===== config.mk =====
export PLATFORM = ihp-sg13g2
export DESIGN_NAME = nyq_cfg_ctrl_flat
export DESIGN_NICKNAME = d
export VERILOG_FILES = /design/src/rtl/nyq_cfg_ctrl_pkg.sv /design/src/rtl/nyq_cfg_ctrl_if.sv /design/src/rtl/nyq_cfg_ctrl_stall_timer.sv /design/src/rtl/nyq_cfg_ctrl.sv /design/src/flat_wrapper.sv
export SDC_FILE = /design/constraint.sdc
export NUM_CORES = 1
export LEC_CHECK = 0
export CAP_MARGIN = 30
export CORE_ASPECT_RATIO = 0.75
export CORE_MARGIN = 24
export CORE_UTILIZATION = 52
export CTS_CLUSTER_DIAMETER = 60
export CTS_CLUSTER_SIZE = 6
export DETAILED_ROUTE_END_ITERATION = 7
export DONT_BUFFER_PORTS = 1
export GPL_ROUTABILITY_DRIVEN = 1
export PLACE_DENSITY = 0.82
export SETUP_SLACK_MARGIN = 0.3
export SLEW_MARGIN = 30
export SYNTH_ARGS = -nofsm -noshare
export SYNTH_HDL_FRONTEND = slang
export SYNTH_HIERARCHICAL = 1
export SYNTH_SLANG_ARGS = --single-unit

===== constraint.sdc =====
create_clock -name Clk_CI -period 1.3 [get_ports Clk_CI]
set_input_delay 0.195 -clock Clk_CI [delete_from_list [all_inputs] [get_ports Clk_CI]]
set_output_delay 0.195 -clock Clk_CI [all_outputs]
set_load 0.05 [all_outputs]

===== src/rtl/nyq_cfg_ctrl_pkg.sv =====
// nyq_cfg_pkg: shared state encoding and NYQ address map for the config sequencer
package nyq_cfg_pkg;

    typedef enum logic [2:0] {
        ST_IDLE = 3'd0,
        ST_CLR  = 3'd1,
        ST_LOAD = 3'd2,
        ST_ARM  = 3'd3,
        ST_DONE = 3'd4
    } state_e;

    localparam int NYQ_DONE_ADDR = 32;
    localparam int NYQ_NUM_COEF  = 32;
    localparam int LOAD_DONE_BIT = 0;

endpackage


===== src/rtl/nyq_cfg_ctrl_if.sv =====
// nyq_cfg_ctrl_if: coefficient stream, NYQ parameter-write bus and status of the config sequencer
interface nyq_cfg_ctrl_if #(
    parameter int ADDR_WIDTH = 6,
    parameter int MEM_WIDTH  = 24
);
    logic                  Start_SI;
    logic [MEM_WIDTH-1:0]  Coef_DI;
    logic                  CoefValid_SI;
    logic                  CoefReady_SO;
    logic                  WrEn_SO;
    logic [ADDR_WIDTH-1:0] Addr_DO;
    logic [MEM_WIDTH-1:0]  PAR_Out_DO;
    logic                  Busy_SO;
    logic                  Done_SO;
    logic                  Err_SO;

    modport master (
        output Start_SI, Coef_DI, CoefValid_SI,
        input  CoefReady_SO, WrEn_SO, Addr_DO, PAR_Out_DO, Busy_SO, Done_SO, Err_SO
    );

    modport slave (
        input  Start_SI, Coef_DI, CoefValid_SI,
        output CoefReady_SO, WrEn_SO, Addr_DO, PAR_Out_DO, Busy_SO, Done_SO, Err_SO
    );

endinterface


===== src/rtl/nyq_cfg_ctrl_stall_timer.sv =====
// cfg_stall_timer: saturating stall counter with clear/enable and terminal-count flag
module cfg_stall_timer #(
    parameter int TERMINAL = 255
) (
    input  logic Clk_CI,
    input  logic Rst_RBI,
    input  logic clr,
    input  logic en,
    output logic tc
);
    localparam int W = (TERMINAL > 1) ? $clog2(TERMINAL + 1) : 1;

    logic [W-1:0] cnt_q;

    assign tc = (cnt_q == W'(TERMINAL));

    // count enabled cycles, hold at the terminal value, clear has priority
    always_ff @(posedge Clk_CI or negedge Rst_RBI) begin
        if (!Rst_RBI) begin
            cnt_q <= '0;
        end else if (clr) begin
            cnt_q <= '0;
        end else if (en && !tc) begin
            cnt_q <= cnt_q + W'(1);
        end
    end

endmodule


===== src/rtl/nyq_cfg_ctrl.sv =====
// nyq_cfg_ctrl: clears load-done, streams NUM_COEF coefficients into NYQ, then arms it
module nyq_cfg_ctrl
    import nyq_cfg_pkg::*;
#(
    parameter int ADDR_WIDTH = 6,
    parameter int MEM_WIDTH  = 24,
    parameter int NUM_COEF   = NYQ_NUM_COEF,
    parameter int DONE_ADDR  = NYQ_DONE_ADDR,
    parameter int TIMEOUT    = 255
) (
    input logic           Clk_CI,
    input logic           Rst_RBI,
    nyq_cfg_ctrl_if.slave cfg
);
    localparam int IDX_W = (NUM_COEF > 1) ? $clog2(NUM_COEF) : 1;
    localparam logic [ADDR_WIDTH-1:0] DONE_A    = ADDR_WIDTH'(DONE_ADDR);
    localparam logic [MEM_WIDTH-1:0]  DONE_WORD = MEM_WIDTH'(1) << LOAD_DONE_BIT;
    localparam logic [IDX_W-1:0]      LAST_IDX  = IDX_W'(NUM_COEF - 1);

    state_e                state_q;
    logic [IDX_W-1:0]      idx_q;
    logic                  wr_en_q;
    logic [ADDR_WIDTH-1:0] addr_q;
    logic [MEM_WIDTH-1:0]  par_q;
    logic                  busy_q;
    logic                  done_q;
    logic                  err_q;
    logic                  stall_tc;
    logic                  ready;
    logic                  accept;
    logic                  start_ok;

    // ready drops in the abort cycle so no beat is taken and then discarded
    assign ready    = (state_q == ST_LOAD) && !stall_tc;
    assign accept   = ready && cfg.CoefValid_SI;
    assign start_ok = cfg.Start_SI && (state_q == ST_IDLE || state_q == ST_DONE);

    cfg_stall_timer #(
        .TERMINAL(TIMEOUT)
    ) u_stall (
        .Clk_CI (Clk_CI),
        .Rst_RBI(Rst_RBI),
        .clr    (state_q != ST_LOAD || accept),
        .en     (state_q == ST_LOAD),
        .tc     (stall_tc)
    );

    // sequencer: every bus write is registered so it appears in the cycle after its cause
    always_ff @(posedge Clk_CI or negedge Rst_RBI) begin
        if (!Rst_RBI) begin
            state_q <= ST_IDLE;
            idx_q   <= '0;
            wr_en_q <= 1'b0;
            addr_q  <= '0;
            par_q   <= '0;
            busy_q  <= 1'b0;
            done_q  <= 1'b0;
            err_q   <= 1'b0;
        end else begin
            wr_en_q <= 1'b0;
            if (start_ok) begin
                state_q <= ST_CLR;
                wr_en_q <= 1'b1;
                addr_q  <= DONE_A;
                par_q   <= '0;
                busy_q  <= 1'b1;
                done_q  <= 1'b0;
                err_q   <= 1'b0;
                idx_q   <= '0;
            end else begin
                case (state_q)
                    ST_CLR: state_q <= ST_LOAD;
                    ST_LOAD: begin
                        if (stall_tc) begin
                            state_q <= ST_IDLE;
                            busy_q  <= 1'b0;
                            err_q   <= 1'b1;
                            idx_q   <= '0;
                        end else if (accept) begin
                            wr_en_q <= 1'b1;
                            addr_q  <= ADDR_WIDTH'(idx_q);
                            par_q   <= cfg.Coef_DI;
                            idx_q   <= idx_q + IDX_W'(1);
                            state_q <= (idx_q == LAST_IDX) ? ST_ARM : ST_LOAD;
                        end
                    end
                    ST_ARM: begin
                        state_q <= ST_DONE;
                        wr_en_q <= 1'b1;
                        addr_q  <= DONE_A;
                        par_q   <= DONE_WORD;
                        busy_q  <= 1'b0;
                        done_q  <= 1'b1;
                        idx_q   <= '0;
                    end
                    default: state_q <= state_q;
                endcase
            end
        end
    end

    assign cfg.CoefReady_SO = ready;
    assign cfg.WrEn_SO      = wr_en_q;
    assign cfg.Addr_DO      = addr_q;
    assign cfg.PAR_Out_DO   = par_q;
    assign cfg.Busy_SO      = busy_q;
    assign cfg.Done_SO      = done_q;
    assign cfg.Err_SO       = err_q;

endmodule


===== src/flat_wrapper.sv =====
// flat-port wrapper written by rule: the top's interface ports become plain ports
module nyq_cfg_ctrl_flat import nyq_cfg_pkg::*;
#(
    parameter int ADDR_WIDTH = 6,
    parameter int MEM_WIDTH  = 24,
    parameter int NUM_COEF   = NYQ_NUM_COEF,
    parameter int DONE_ADDR  = NYQ_DONE_ADDR,
    parameter int TIMEOUT    = 255
)
  (Clk_CI, Rst_RBI, cfg_Start_SI, cfg_Coef_DI, cfg_CoefValid_SI, cfg_CoefReady_SO, cfg_WrEn_SO, cfg_Addr_DO, cfg_PAR_Out_DO, cfg_Busy_SO, cfg_Done_SO, cfg_Err_SO);
  nyq_cfg_ctrl_if #(.ADDR_WIDTH(ADDR_WIDTH), .MEM_WIDTH(MEM_WIDTH)) cfg_i ();
  input logic Clk_CI;
  input logic Rst_RBI;
  input wire logic [$bits(cfg_i.Start_SI)-1:0] cfg_Start_SI;
  input wire logic [$bits(cfg_i.Coef_DI)-1:0] cfg_Coef_DI;
  input wire logic [$bits(cfg_i.CoefValid_SI)-1:0] cfg_CoefValid_SI;
  output wire logic [$bits(cfg_i.CoefReady_SO)-1:0] cfg_CoefReady_SO;
  output wire logic [$bits(cfg_i.WrEn_SO)-1:0] cfg_WrEn_SO;
  output wire logic [$bits(cfg_i.Addr_DO)-1:0] cfg_Addr_DO;
  output wire logic [$bits(cfg_i.PAR_Out_DO)-1:0] cfg_PAR_Out_DO;
  output wire logic [$bits(cfg_i.Busy_SO)-1:0] cfg_Busy_SO;
  output wire logic [$bits(cfg_i.Done_SO)-1:0] cfg_Done_SO;
  output wire logic [$bits(cfg_i.Err_SO)-1:0] cfg_Err_SO;
  assign cfg_i.Start_SI = cfg_Start_SI;
  assign cfg_i.Coef_DI = cfg_Coef_DI;
  assign cfg_i.CoefValid_SI = cfg_CoefValid_SI;
  assign cfg_CoefReady_SO = cfg_i.CoefReady_SO;
  assign cfg_WrEn_SO = cfg_i.WrEn_SO;
  assign cfg_Addr_DO = cfg_i.Addr_DO;
  assign cfg_PAR_Out_DO = cfg_i.PAR_Out_DO;
  assign cfg_Busy_SO = cfg_i.Busy_SO;
  assign cfg_Done_SO = cfg_i.Done_SO;
  assign cfg_Err_SO = cfg_i.Err_SO;
  nyq_cfg_ctrl #(.ADDR_WIDTH(ADDR_WIDTH), .MEM_WIDTH(MEM_WIDTH), .NUM_COEF(NUM_COEF), .DONE_ADDR(DONE_ADDR), .TIMEOUT(TIMEOUT)) u_core (.Clk_CI(Clk_CI), .Rst_RBI(Rst_RBI), .cfg(cfg_i));
endmodule

==> results of run 1 <==
-- kinds of logic (layout without fill, tap and decap cells) --
kind of cell / after synthesis / in the layout
multiplexers: 33 / 33
flip-flops: 50 / 50
AO/OA/AOI/OAI: 35 / 35
buffers and inverters: 20 / 78
AND/OR/NAND/NOR: 80 / 80
-- worst reg2reg max path: stages, from the launching register on --
cell and delay, ns:
dfrbpq_2 0.19, and3_2 0.14, and4_1 0.18, nand2b_1 0.10
a21o_1 0.12, buf_1 0.08, buf_2 0.07, buf_2 0.07
buf_2 0.06, buf_1 0.07, a221oi_1 0.07
-- registers in the layout, summed over array words and instances (netlist names) --
name and flops:
u_core/cfg.Err_SO 1, u_core/cfg.Busy_SO 1, u_core/cfg.Addr_DO 6, u_core/cfg.Done_SO 1, u_core/cfg.WrEn_SO 1, u_core/cfg.PAR_Out_DO 24, u_core/idx_q 5, u_core/state_q 3
u_core/u_stall/cnt_q 8
-- cell usage after synthesis, drive strengths merged (4+ instances only) --
master / count
mux2: 33
nor2b: 5
inv: 10
o21ai: 10
dfrbpq: 50
a21o: 5
nor2: 8
and2: 32
nand2: 8
buf: 10
and3: 4
nand3: 5
nor3: 7
and4: 4
a21oi: 18
nand2b: 4
-- path summary, 6_finish.rpt --
kind | startpoint | to | slack [ns]
min in group Clk_CI | cfg_Coef_DI[0] | u_core/cfg.PAR_Out_DO[0]$_DFFE_PN0P_ | 0.09
setup reg to reg | u_core/u_stall/cnt_q[7]$_DFFE_PN0P_ | u_core/cfg.PAR_Out_DO[0]$_DFFE_PN0P_ | 0.02
hold reg to reg | u_core/idx_q[4]$_DFFE_PN0P_ | u_core/idx_q[4]$_DFFE_PN0P_ | 0.34
hold / removal | Rst_RBI | u_core/u_stall/cnt_q[2]$_DFFE_PN0P_ | 0.05
max in group asynchronous | Rst_RBI | u_core/cfg.PAR_Out_DO[22]$_DFFE_PN0P_ | 1.19
setup / recovery | u_core/u_stall/cnt_q[7]$_DFFE_PN0P_ | u_core/cfg.PAR_Out_DO[0]$_DFFE_PN0P_ | 0.02
-- per-stage QoR --
step	setup TNS, ns	utilization (%)	std cells
after floorplan	0	-	218
after global placement	0	56.1	238
after detailed placement	-0.146	56.1	238
after CTS	0	63.4	271
after global routing	-0.931	64.9	276
final	0	64.9	276
-- repair_timing --
action | in CTS | in global routing
endpoints found under the setup margin | 48 | 49
resized for setup | 35 | 14
pin swaps | 9 | 6
setup buffers | 17 | 5
-- area by class of cell --
class,count,area [µm²]
inverters,10,56.2
repair buffers,52,717
multi-input cells,148,1760
fillers,359,2790
clock buffers,10,138
flip-flops and latches,50,2460
clock inverters,6,32.7
-- power groups by stage --
stage | Clock, µW | Combinational, µW | Sequential [µW]
after CTS | 629 | 1740 | 3850
after floorplan | 0 | 1180 | 3730
final | 613 | 1800 | 3810
after detailed placement | 0 | 1350 | 3880
after global placement | 0 | 1300 | 3870
after global routing | 696 | 1950 | 3890
-- routing by layer --
layer	up-vias	GRT usage, %
Metal3	50	9.67
Metal4	2	0.262
Metal1	906	-
Metal2	796	14.4
Metal5	-	0
==> metrics.csv, run 1 <==
metric,value,unit
CP Class,flip-flop to flip-flop,
total I/O pin count,63,
"Top FF cell, synth",dfrbpq_1,
total CTS buffers,9,
Netlist cell types,27,
DRC errors left,0,
HP Class,input pin to asynchronous set/reset pin,
Worst Skew,0.00900,ns
CP Depth,10,
hold_ws,0.0535,ns
Worst Tran Pin Value,0.279,ns
total power,6230,µW
status,completed,
Slew HR,88.9,%
IO Port Bufs,0,
gp weighted congestion,0.559,
largest family of logic cells by synthesized area,simple AND/OR/NAND/NOR gates,
pre-CTS setup slack,-0.0294,ns
XOR/XNOR share of the synthesized area,0,%
CP dominant cell by count,buf_2,
Syn Area/Cell,19.9,µm²
"Design Area, Final",5160,µm²
DR WL Metal4,393,µm
number of iterations in the first detailed-routing pass,4,
root buf cell,buf_4,
top layer in use,Metal5,
CTS tree,done,
critical path peak fanout,2,
Critical Path Source Type,flip-flop,
Core Area,7950,µm²
Reg power frac,61.2,%
# hold bufs at CTS,0,
MaxCap Viol Count,0,
Worst EP required,1.41,ns
Metal3 Wirelength,3.94,mm
area grow syn2layout,18.9,%
Max IR drop VDD,9.59,mV
Metal2 WL,4.10,mm
area post-placement,4450,µm²
RSZ-0062 raised after global routing,true,
worst r2r path cells,10,
Site Rows,20,
Leakage,0.216,µW
HPWL after DPL,5.99,mm
post-route ant nets,0,
crit share post-route,98.5,%
H-tree levels,3,
worst-path cell chain,and3_2 > and4_1 > nand2b_1 > a21o_1 > buf_1 > buf_2 > buf_2 > buf_2 > buf_1 > a221oi_1,
"FF+latch count, synth",50,
Clock Sinks,50,
total number of vias,1754,
Die ar.,19500,µm²
sequential share of the synthesized area,56.4,%
CP max stage delay,0.19,ns
Comb power frac,28.9,%
simple-gate share of the synthesized area,17.5,%
well tap count,0,
Sw Share,32.3,%
synth warn,5,
max-fanout violation count,0,
most frequent cells in the layout,"dfrbpq_1, mux2_1, and2_1",
minimum clock period after layout,1.28,ns
final antenna diode count,0,
Worst-path clk slew,0.05,ns
Synth Cell Area,4340,µm²
Int Pwr,4210,µW
Final Max Tran Viols,0,
"delay-heaviest family, CP",simple AND/OR/NAND/NOR gates,
Sw Pwr,2010,µW
Compound-Gate Fraction of Synth Area,7.90,%
Via-to-Cell Ratio,6.36,
chip width,153,µm
height of the die,127,µm
final setup vio count,0,
mux contribution to synthesized area,13.8,%
"commonest non-fill, non-tap cell in the layout",dfrbpq_1,
initial antenna violation count,0,
grt ovf,0,
synth top area cells,"dfrbpq_1, mux2_1, and2_1",
Layout Nets,299,
Total Wirelength,8.45,mm
Synth top area share,56.4,%
final worst slack,0.0194,ns
drt wl/cell,30.6,µm
first-pass GRT wire length,12.5,mm
Slowest cell on crit path,dfrbpq_2,
Clk pwr share,9.8,%
clock buffer depth,2,
vias in the first global route,1755,
PwrDens,1210,nW/µm²
arrival time at the worst endpoint,1.39,ns
All-Layer GR Usage,5.93,%
CP Capture Type,flip-flop,
dominant cell type by area after synthesis,dfrbpq_1,
share of layout cells above drive strength 1,18.8,%
DRT iter0 DRCs,140,
Synth Instances,218,
hold violation count in the final report,0,
WP buf/inv,5,
Initial Util,54.6,%
Post-Syn Nets,246,
largest net degree at the start of global routing,51,
Max Freq,781,MHz
"Clk Latency, worst-skew pair",0.24,ns
(Power assumes the default switching activity.)
==> run 2: changes to the inputs <==
--- a/config.mk
+++ b/config.mk
@@ -15,6 +15,7 @@
 export DONT_BUFFER_PORTS = 1
 export GPL_ROUTABILITY_DRIVEN = 1
 export PLACE_DENSITY = 0.82
+export RECOVER_POWER = 100
 export SETUP_SLACK_MARGIN = 0.3
 export SLEW_MARGIN = 30
 export SYNTH_ARGS = -nofsm -noshare
==> constraint.sdc (replaced) <==
create_clock -name Clk_CI -period 1.1 [get_ports Clk_CI]
set_input_delay 0.165 -clock Clk_CI [delete_from_list [all_inputs] [get_ports Clk_CI]]
set_output_delay 0.165 -clock Clk_CI [all_outputs]
set_load 0.05 [all_outputs]
==> metrics.csv, run 2 (synthesized netlist as in run 1, its figures left out) <==
metric,value,unit,change
minimum clock period after layout,1.27,ns,-0.0104 ns
"delay-heaviest family, CP",simple AND/OR/NAND/NOR gates,,
area post-placement,4610,µm²,+3.5%
CP Capture Type,flip-flop,,
"commonest non-fill, non-tap cell in the layout",dfrbpq_1,,
status,"complete, but fails checks",,
height of the die,127,µm,unchanged
Slew HR,89.6,%,+0.77 points
vias in the first global route,1724,,-1.8%
Site Rows,20,,unchanged
CP Class,flip-flop to flip-flop,,
arrival time at the worst endpoint,1.39,ns,about the same
clock buffer depth,2,,unchanged
worst-path cell chain,and3_2 > and4_1 > buf_2 > buf_1 > or3_1 > a22oi_1 > buf_1 > buf_1 > mux2_1,,
Max IR drop VDD,16.2,mV,+69%
IO Port Bufs,0,,unchanged
Worst-path clk slew,0.05,ns,about the same
first-pass GRT wire length,11.9,mm,-4.6%
DR WL Metal4,235,µm,-40%
critical path peak fanout,4,,+2
Leakage,0.217,µW,+0.23%
pre-CTS setup slack,-0.104,ns,-0.0748 ns
chip width,153,µm,unchanged
Max Freq,787,MHz,+0.82%
failing checks,negative setup slack,,
RSZ-0062 raised after global routing,true,,
All-Layer GR Usage,5.64,%,-0.30 points
area grow syn2layout,16.9,%,
share of layout cells above drive strength 1,17.2,%,-1.6 points
"Design Area, Final",5070,µm²,-1.7%
Metal2 WL,4.00,mm,-2.5%
final antenna diode count,0,,unchanged
R2R Path End,u_core/idx_q[0]$_DFFE_PN0P_,,
Critical Path Source Type,flip-flop,,
number of iterations in the first detailed-routing pass,4,,unchanged
DRT iter0 DRCs,87,,-38%
most frequent cells in the layout,"dfrbpq_1, buf_1, mux2_1",,
Initial Util,54.6,%,unchanged
RR Startpoint,u_core/u_stall/cnt_q[7]$_DFFE_PN0P_,,
final core occ,63.9,%,-1.1 points
Final Max Tran Viols,0,,unchanged
"Clk Latency, worst-skew pair",0.23,ns,about the same
Worst Skew,0.00311,ns,-0.00590 ns
Crit. Startpoint,u_core/u_stall/cnt_q[7]$_DFFE_PN0P_,,
well tap count,0,,unchanged
Worst Tran Pin Value,0.260,ns,-0.0194 ns
crit share post-route,115,%,+17 points
total number of vias,1715,,-2.2%
total power,7160,µW,+15%
total I/O pin count,63,,unchanged
CP max stage delay,0.19,ns,about the same
reg2reg setup slack,-0.17,ns,-0.19 ns
PwrDens,1410,nW/µm²,+17%
grt ovf,0,,unchanged
hold violation count in the final report,0,,unchanged
MaxCap Viol Count,0,,unchanged
DRC errors left,0,,unchanged
Metal3 Wirelength,3.78,mm,-4.0%
largest net degree at the start of global routing,51,,unchanged
worst r2r path cells,9,,-1
max reg flops,24,,unchanged
Slowest cell on crit path,dfrbpq_1,,
H-tree levels,3,,unchanged
Clock Sinks,50,,unchanged
final worst slack,-0.170,ns,-0.190 ns
post-route ant nets,0,,unchanged
total CTS buffers,9,,unchanged
initial antenna violation count,0,,unchanged
WP buf/inv,4,,-1
final setup vio count,45,,+45
Core Area,7950,µm²,unchanged
Worst EP required,1.22,ns,-0.19 ns
# hold bufs at CTS,0,,unchanged
HP Class,input pin to asynchronous set/reset pin,,
Via-to-Cell Ratio,6.02,,-5.3%
CTS tree,done,,
gp weighted congestion,0.556,,-0.47%
root buf cell,buf_4,,
CP dominant cell by count,buf_1,,
HPWL after DPL,5.93,mm,-1.0%
Layout Nets,308,,+3.0%
drt wl/cell,28.1,µm,-8.1%
max-fanout violation count,0,,unchanged
Die ar.,19500,µm²,unchanged
Total Wirelength,8.02,mm,-5.1%
-- run 2: changes by cell type in the layout (fill, tap and decap cells not counted), sizes merged --
cell,before,now
buf,62,71
-- run 2: repair_timing --
item | CTS | global route
setup buffers | 7 | 8
endpoints found under the setup margin | 53 | 51
gates resized for setup | 29 | 10
cloned | 0 | 0
hold endpoints to repair | 0 | 0
pin swaps | 7 | 7
-- run 2: final cells by class --
type	count	area, µm²
fillers	363	2870
inverters	10	56.2
flip-flops and latches	50	2460
multi-input cells	148	1740
clock inverters	6	32.7
clock buffers	10	138
repair buffers	61	648
-- run 2: worst max path at each step --
| stage | endpoint | depth (start not counted) | slack (ns) |
|---|---|---|---|
| after floorplan | u_core/cfg.Addr_DO[1]$_DFFE_PN0P_ | 7 | -0.12 |
| after global placement | u_core/cfg.Addr_DO[4]$_DFFE_PN0P_ | 8 | -0.05 |
| after detailed placement | u_core/cfg.PAR_Out_DO[4]$_DFFE_PN0P_ | 8 | -0.10 |
| after CTS | cfg_CoefReady_SO | 6 | -0.09 |
| after global routing | u_core/idx_q[0]$_DFFE_PN0P_ | 9 | -0.23 |
| final | u_core/idx_q[0]$_DFFE_PN0P_ | 9 | -0.17 |
-- run 2: stage by stage --
stage | hold WS, ns | TNS, ns | cells
2_1_floorplan | 0.262 | -4.00 | 218
3_3_place_gp | 0.288 | -1.16 | 254
3_5_place_dp | 0.292 | -2.34 | 254
4_1_cts | 0.0330 | -2.60 | 277
5_1_grt | 0.0167 | -8.43 | 285
6_report | 0.0310 | -4.57 | 285
-- run 2: routing by layer --
| metal | vias to the layer above | GRT usage [%] | share of wire (%) |
|---|---|---|---|
| Metal5 | - | 0 | 0 |
| Metal4 | 0 | 0.262 | 2.9 |
| Metal3 | 43 | 9.49 | 47 |
| Metal2 | 750 | 13.3 | 50 |
| Metal1 | 922 | - | - |
-- run 2: power by group --
part / total, µW / internal [µW] / switching, µW
clock network: 718 / 328 / 390
registers: 4390 / 3350 / 1040
logic: 2050 / 1170 / 880
total: 7160 / 4850 / 2310
==> run 3: changes to the inputs <==
--- a/config.mk
+++ b/config.mk
@@ -8,13 +8,13 @@
 export CAP_MARGIN = 30
 export CORE_ASPECT_RATIO = 0.75
 export CORE_MARGIN = 24
-export CORE_UTILIZATION = 52
+export CORE_UTILIZATION = 55
 export CTS_CLUSTER_DIAMETER = 60
 export CTS_CLUSTER_SIZE = 6
 export DETAILED_ROUTE_END_ITERATION = 7
 export DONT_BUFFER_PORTS = 1
 export GPL_ROUTABILITY_DRIVEN = 1
-export PLACE_DENSITY = 0.82
+export PLACE_DENSITY = 0.86
 export RECOVER_POWER = 100
 export SETUP_SLACK_MARGIN = 0.3
 export SLEW_MARGIN = 30
==> metrics.csv, run 3 (synthesized netlist as in run 1, its figures left out) <==
metric,value,unit,change
Crit. Startpoint,u_core/u_stall/cnt_q[6]$_DFFE_PN0P_,,
crit share post-route,110,%,-5.3 points
gp weighted congestion,0.526,,-5.4%
Initial Util,59.1,%,+4.5 points
first-pass GRT wire length,12.0,mm,+0.36%
CTS tree,done,,
CP Class,flip-flop to flip-flop,,
Via-to-Cell Ratio,6.08,,+1.1%
Leakage,0.181,µW,-16%
Core Area,7340,µm²,-7.6%
CP Capture Point,u_core/cfg.PAR_Out_DO[6]$_DFFE_PN0P_,,
DRT iter0 DRCs,145,,+67%
Critical Path Source Type,flip-flop,,
largest net degree at the start of global routing,51,,unchanged
All-Layer GR Usage,5.86,%,+0.22 points
final worst slack,-0.112,ns,+0.0579 ns
Total Wirelength,8.03,mm,+0.21%
post-route ant nets,0,,unchanged
Worst Tran Pin Value,0.258,ns,-0.00177 ns
Fin Setup TNS,-3.34,ns,+1.23 ns
initial antenna violation count,0,,unchanged
Worst EP required,1.22,ns,about the same
worst r2r path cells,8,,-1
IO Port Bufs,0,,unchanged
RSZ-0062 raised after global routing,true,,
height of the die,125,µm,-1.7%
number of iterations in the first detailed-routing pass,4,,unchanged
most frequent cells in the layout,"dfrbpq_1, buf_1, mux2_1",,
Site Rows,19,,-5.0%
area grow syn2layout,14.5,%,
MaxCap Viol Count,0,,unchanged
Layout Nets,305,,-0.97%
Slew HR,89.7,%,about the same
reg2reg setup slack,-0.11,ns,+0.06 ns
HPWL after DPL,6.14,mm,+3.5%
Layout fillers,335,,-7.7%
hold violation count in the final report,0,,unchanged
total number of vias,1715,,unchanged
Clock Sinks,50,,unchanged
failing checks,negative setup slack,,
hold_ws,0.0308,ns,-0.000248 ns
well tap count,0,,unchanged
vias in the first global route,1742,,+1.0%
"Design Area, Final",4970,µm²,-2.1%
RR Startpoint,u_core/u_stall/cnt_q[6]$_DFFE_PN0P_,,
drt wl/cell,28.5,µm,+1.3%
PwrDens,1450,nW/µm²,+3.0%
Worst-path clk slew,0.05,ns,about the same
final antenna diode count,0,,unchanged
max-fanout violation count,0,,unchanged
final setup vio count,39,,-13%
"commonest non-fill, non-tap cell in the layout",dfrbpq_1,,
Max Freq,825,MHz,+4.8%
total CTS buffers,9,,unchanged
H-tree levels,3,,unchanged
HP Class,input pin to asynchronous set/reset pin,,
Final Max Tran Viols,0,,unchanged
share of layout cells above drive strength 1,12.1,%,-5.1 points
grt ovf,0,,unchanged
"Clk Latency, worst-skew pair",0.23,ns,about the same
max reg flops,24,,unchanged
DRC errors left,0,,unchanged
Die ar.,18800,µm²,-3.6%
area post-placement,4630,µm²,+0.35%
Worst Skew,0.00800,ns,+0.00489 ns
arrival time at the worst endpoint,1.33,ns,-0.06 ns
clock buffer depth,2,,unchanged
chip width,151,µm,-1.9%
minimum clock period after layout,1.21,ns,-0.0579 ns
total I/O pin count,63,,unchanged
CP Capture Type,flip-flop,,
root buf cell,buf_4,,
Max IR drop VDD,20.2,mV,+25%
critical path peak fanout,8,,+4
status,"complete, but fails checks",,
R2R Path End,u_core/cfg.PAR_Out_DO[6]$_DFFE_PN0P_,,
-- run 3: changes by cell type in the layout (fill, tap and decap cells not counted), sizes merged --
cell	before	now
buf	71	67
dlygate4sd3	0	1
-- run 3: how the worst min path moves through the flow --
stage                               from                                    to  slack (ns)  cells past startpoint
after global routing             Rst_RBI   u_core/u_stall/cnt_q[6]$_DFFE_PN0P_        0.02                      0
after CTS                 cfg_Coef_DI[0]  u_core/cfg.PAR_Out_DO[0]$_DFFE_PN0P_        0.03                      2
after floorplan                  Rst_RBI     u_core/cfg.Addr_DO[0]$_DFFE_PN0P_        0.26                      0
after global placement    cfg_Coef_DI[0]  u_core/cfg.PAR_Out_DO[0]$_DFFE_PN0P_        0.28                      2
final                            Rst_RBI        u_core/cfg.Done_SO$_DFFE_PN0P_        0.03                      0
after detailed placement         Rst_RBI   u_core/u_stall/cnt_q[6]$_DFFE_PN0P_        0.29                      0
-- run 3: per-stage QoR --
stage | total power (µW) | setup WS (ns) | instances | util, %
2_1_floorplan | 5810 | -0.125 | 218 | -
4_1_cts | 7220 | -0.0934 | 279 | 67.2
3_5_place_dp | 6340 | -0.0841 | 256 | 63.0
6_report | 7220 | -0.112 | 282 | 67.7
5_1_grt | 7560 | -0.171 | 282 | 67.7
3_3_place_gp | 6280 | -0.0609 | 256 | 63.0
-- run 3: repair_timing --
item	4_1_cts	5_1_grt
setup buffers	7	2
hold endpoints to repair	0	1
resized for setup	15	8
hold buffers	0	1
pin swaps	2	1
setup endpoints to repair	54	53
-- run 3: area by class of cell --
| class | instances | area (µm²) | area share [%] |
|---|---|---|---|
| Multi-Input combinational cell | 148 | 1720 | 34.6 |
| Inverter | 10 | 54.4 | 1.10 |
| Clock buffer | 10 | 138 | 2.78 |
| Sequential cell | 50 | 2450 | 49.4 |
| Clock inverter | 6 | 32.7 | 0.657 |
| Timing Repair Buffer | 58 | 568 | 11.4 |
-- run 3: critical path, stage by stage, from the launching register on --
cell      delay [ns]
dfrbpq_2        0.19
and3_2          0.14
and4_1          0.14
nand2b_1        0.08
a21o_1          0.12
o21ai_1         0.09
buf_8           0.12
buf_8           0.09
mux2_1          0.13
-- run 3: layer usage --
metal   track usage (%)  vias up  wire, µm
Metal3             9.81       48      3930
Metal4                0        0       207
Metal5                0        -         0
Metal1                -      913         -
Metal2             14.0      754      3900
-- run 3: power breakdown --
group / internal [µW] / switching, µW
logic: 1210 / 895
clock network: 328 / 394
registers: 3350 / 1040
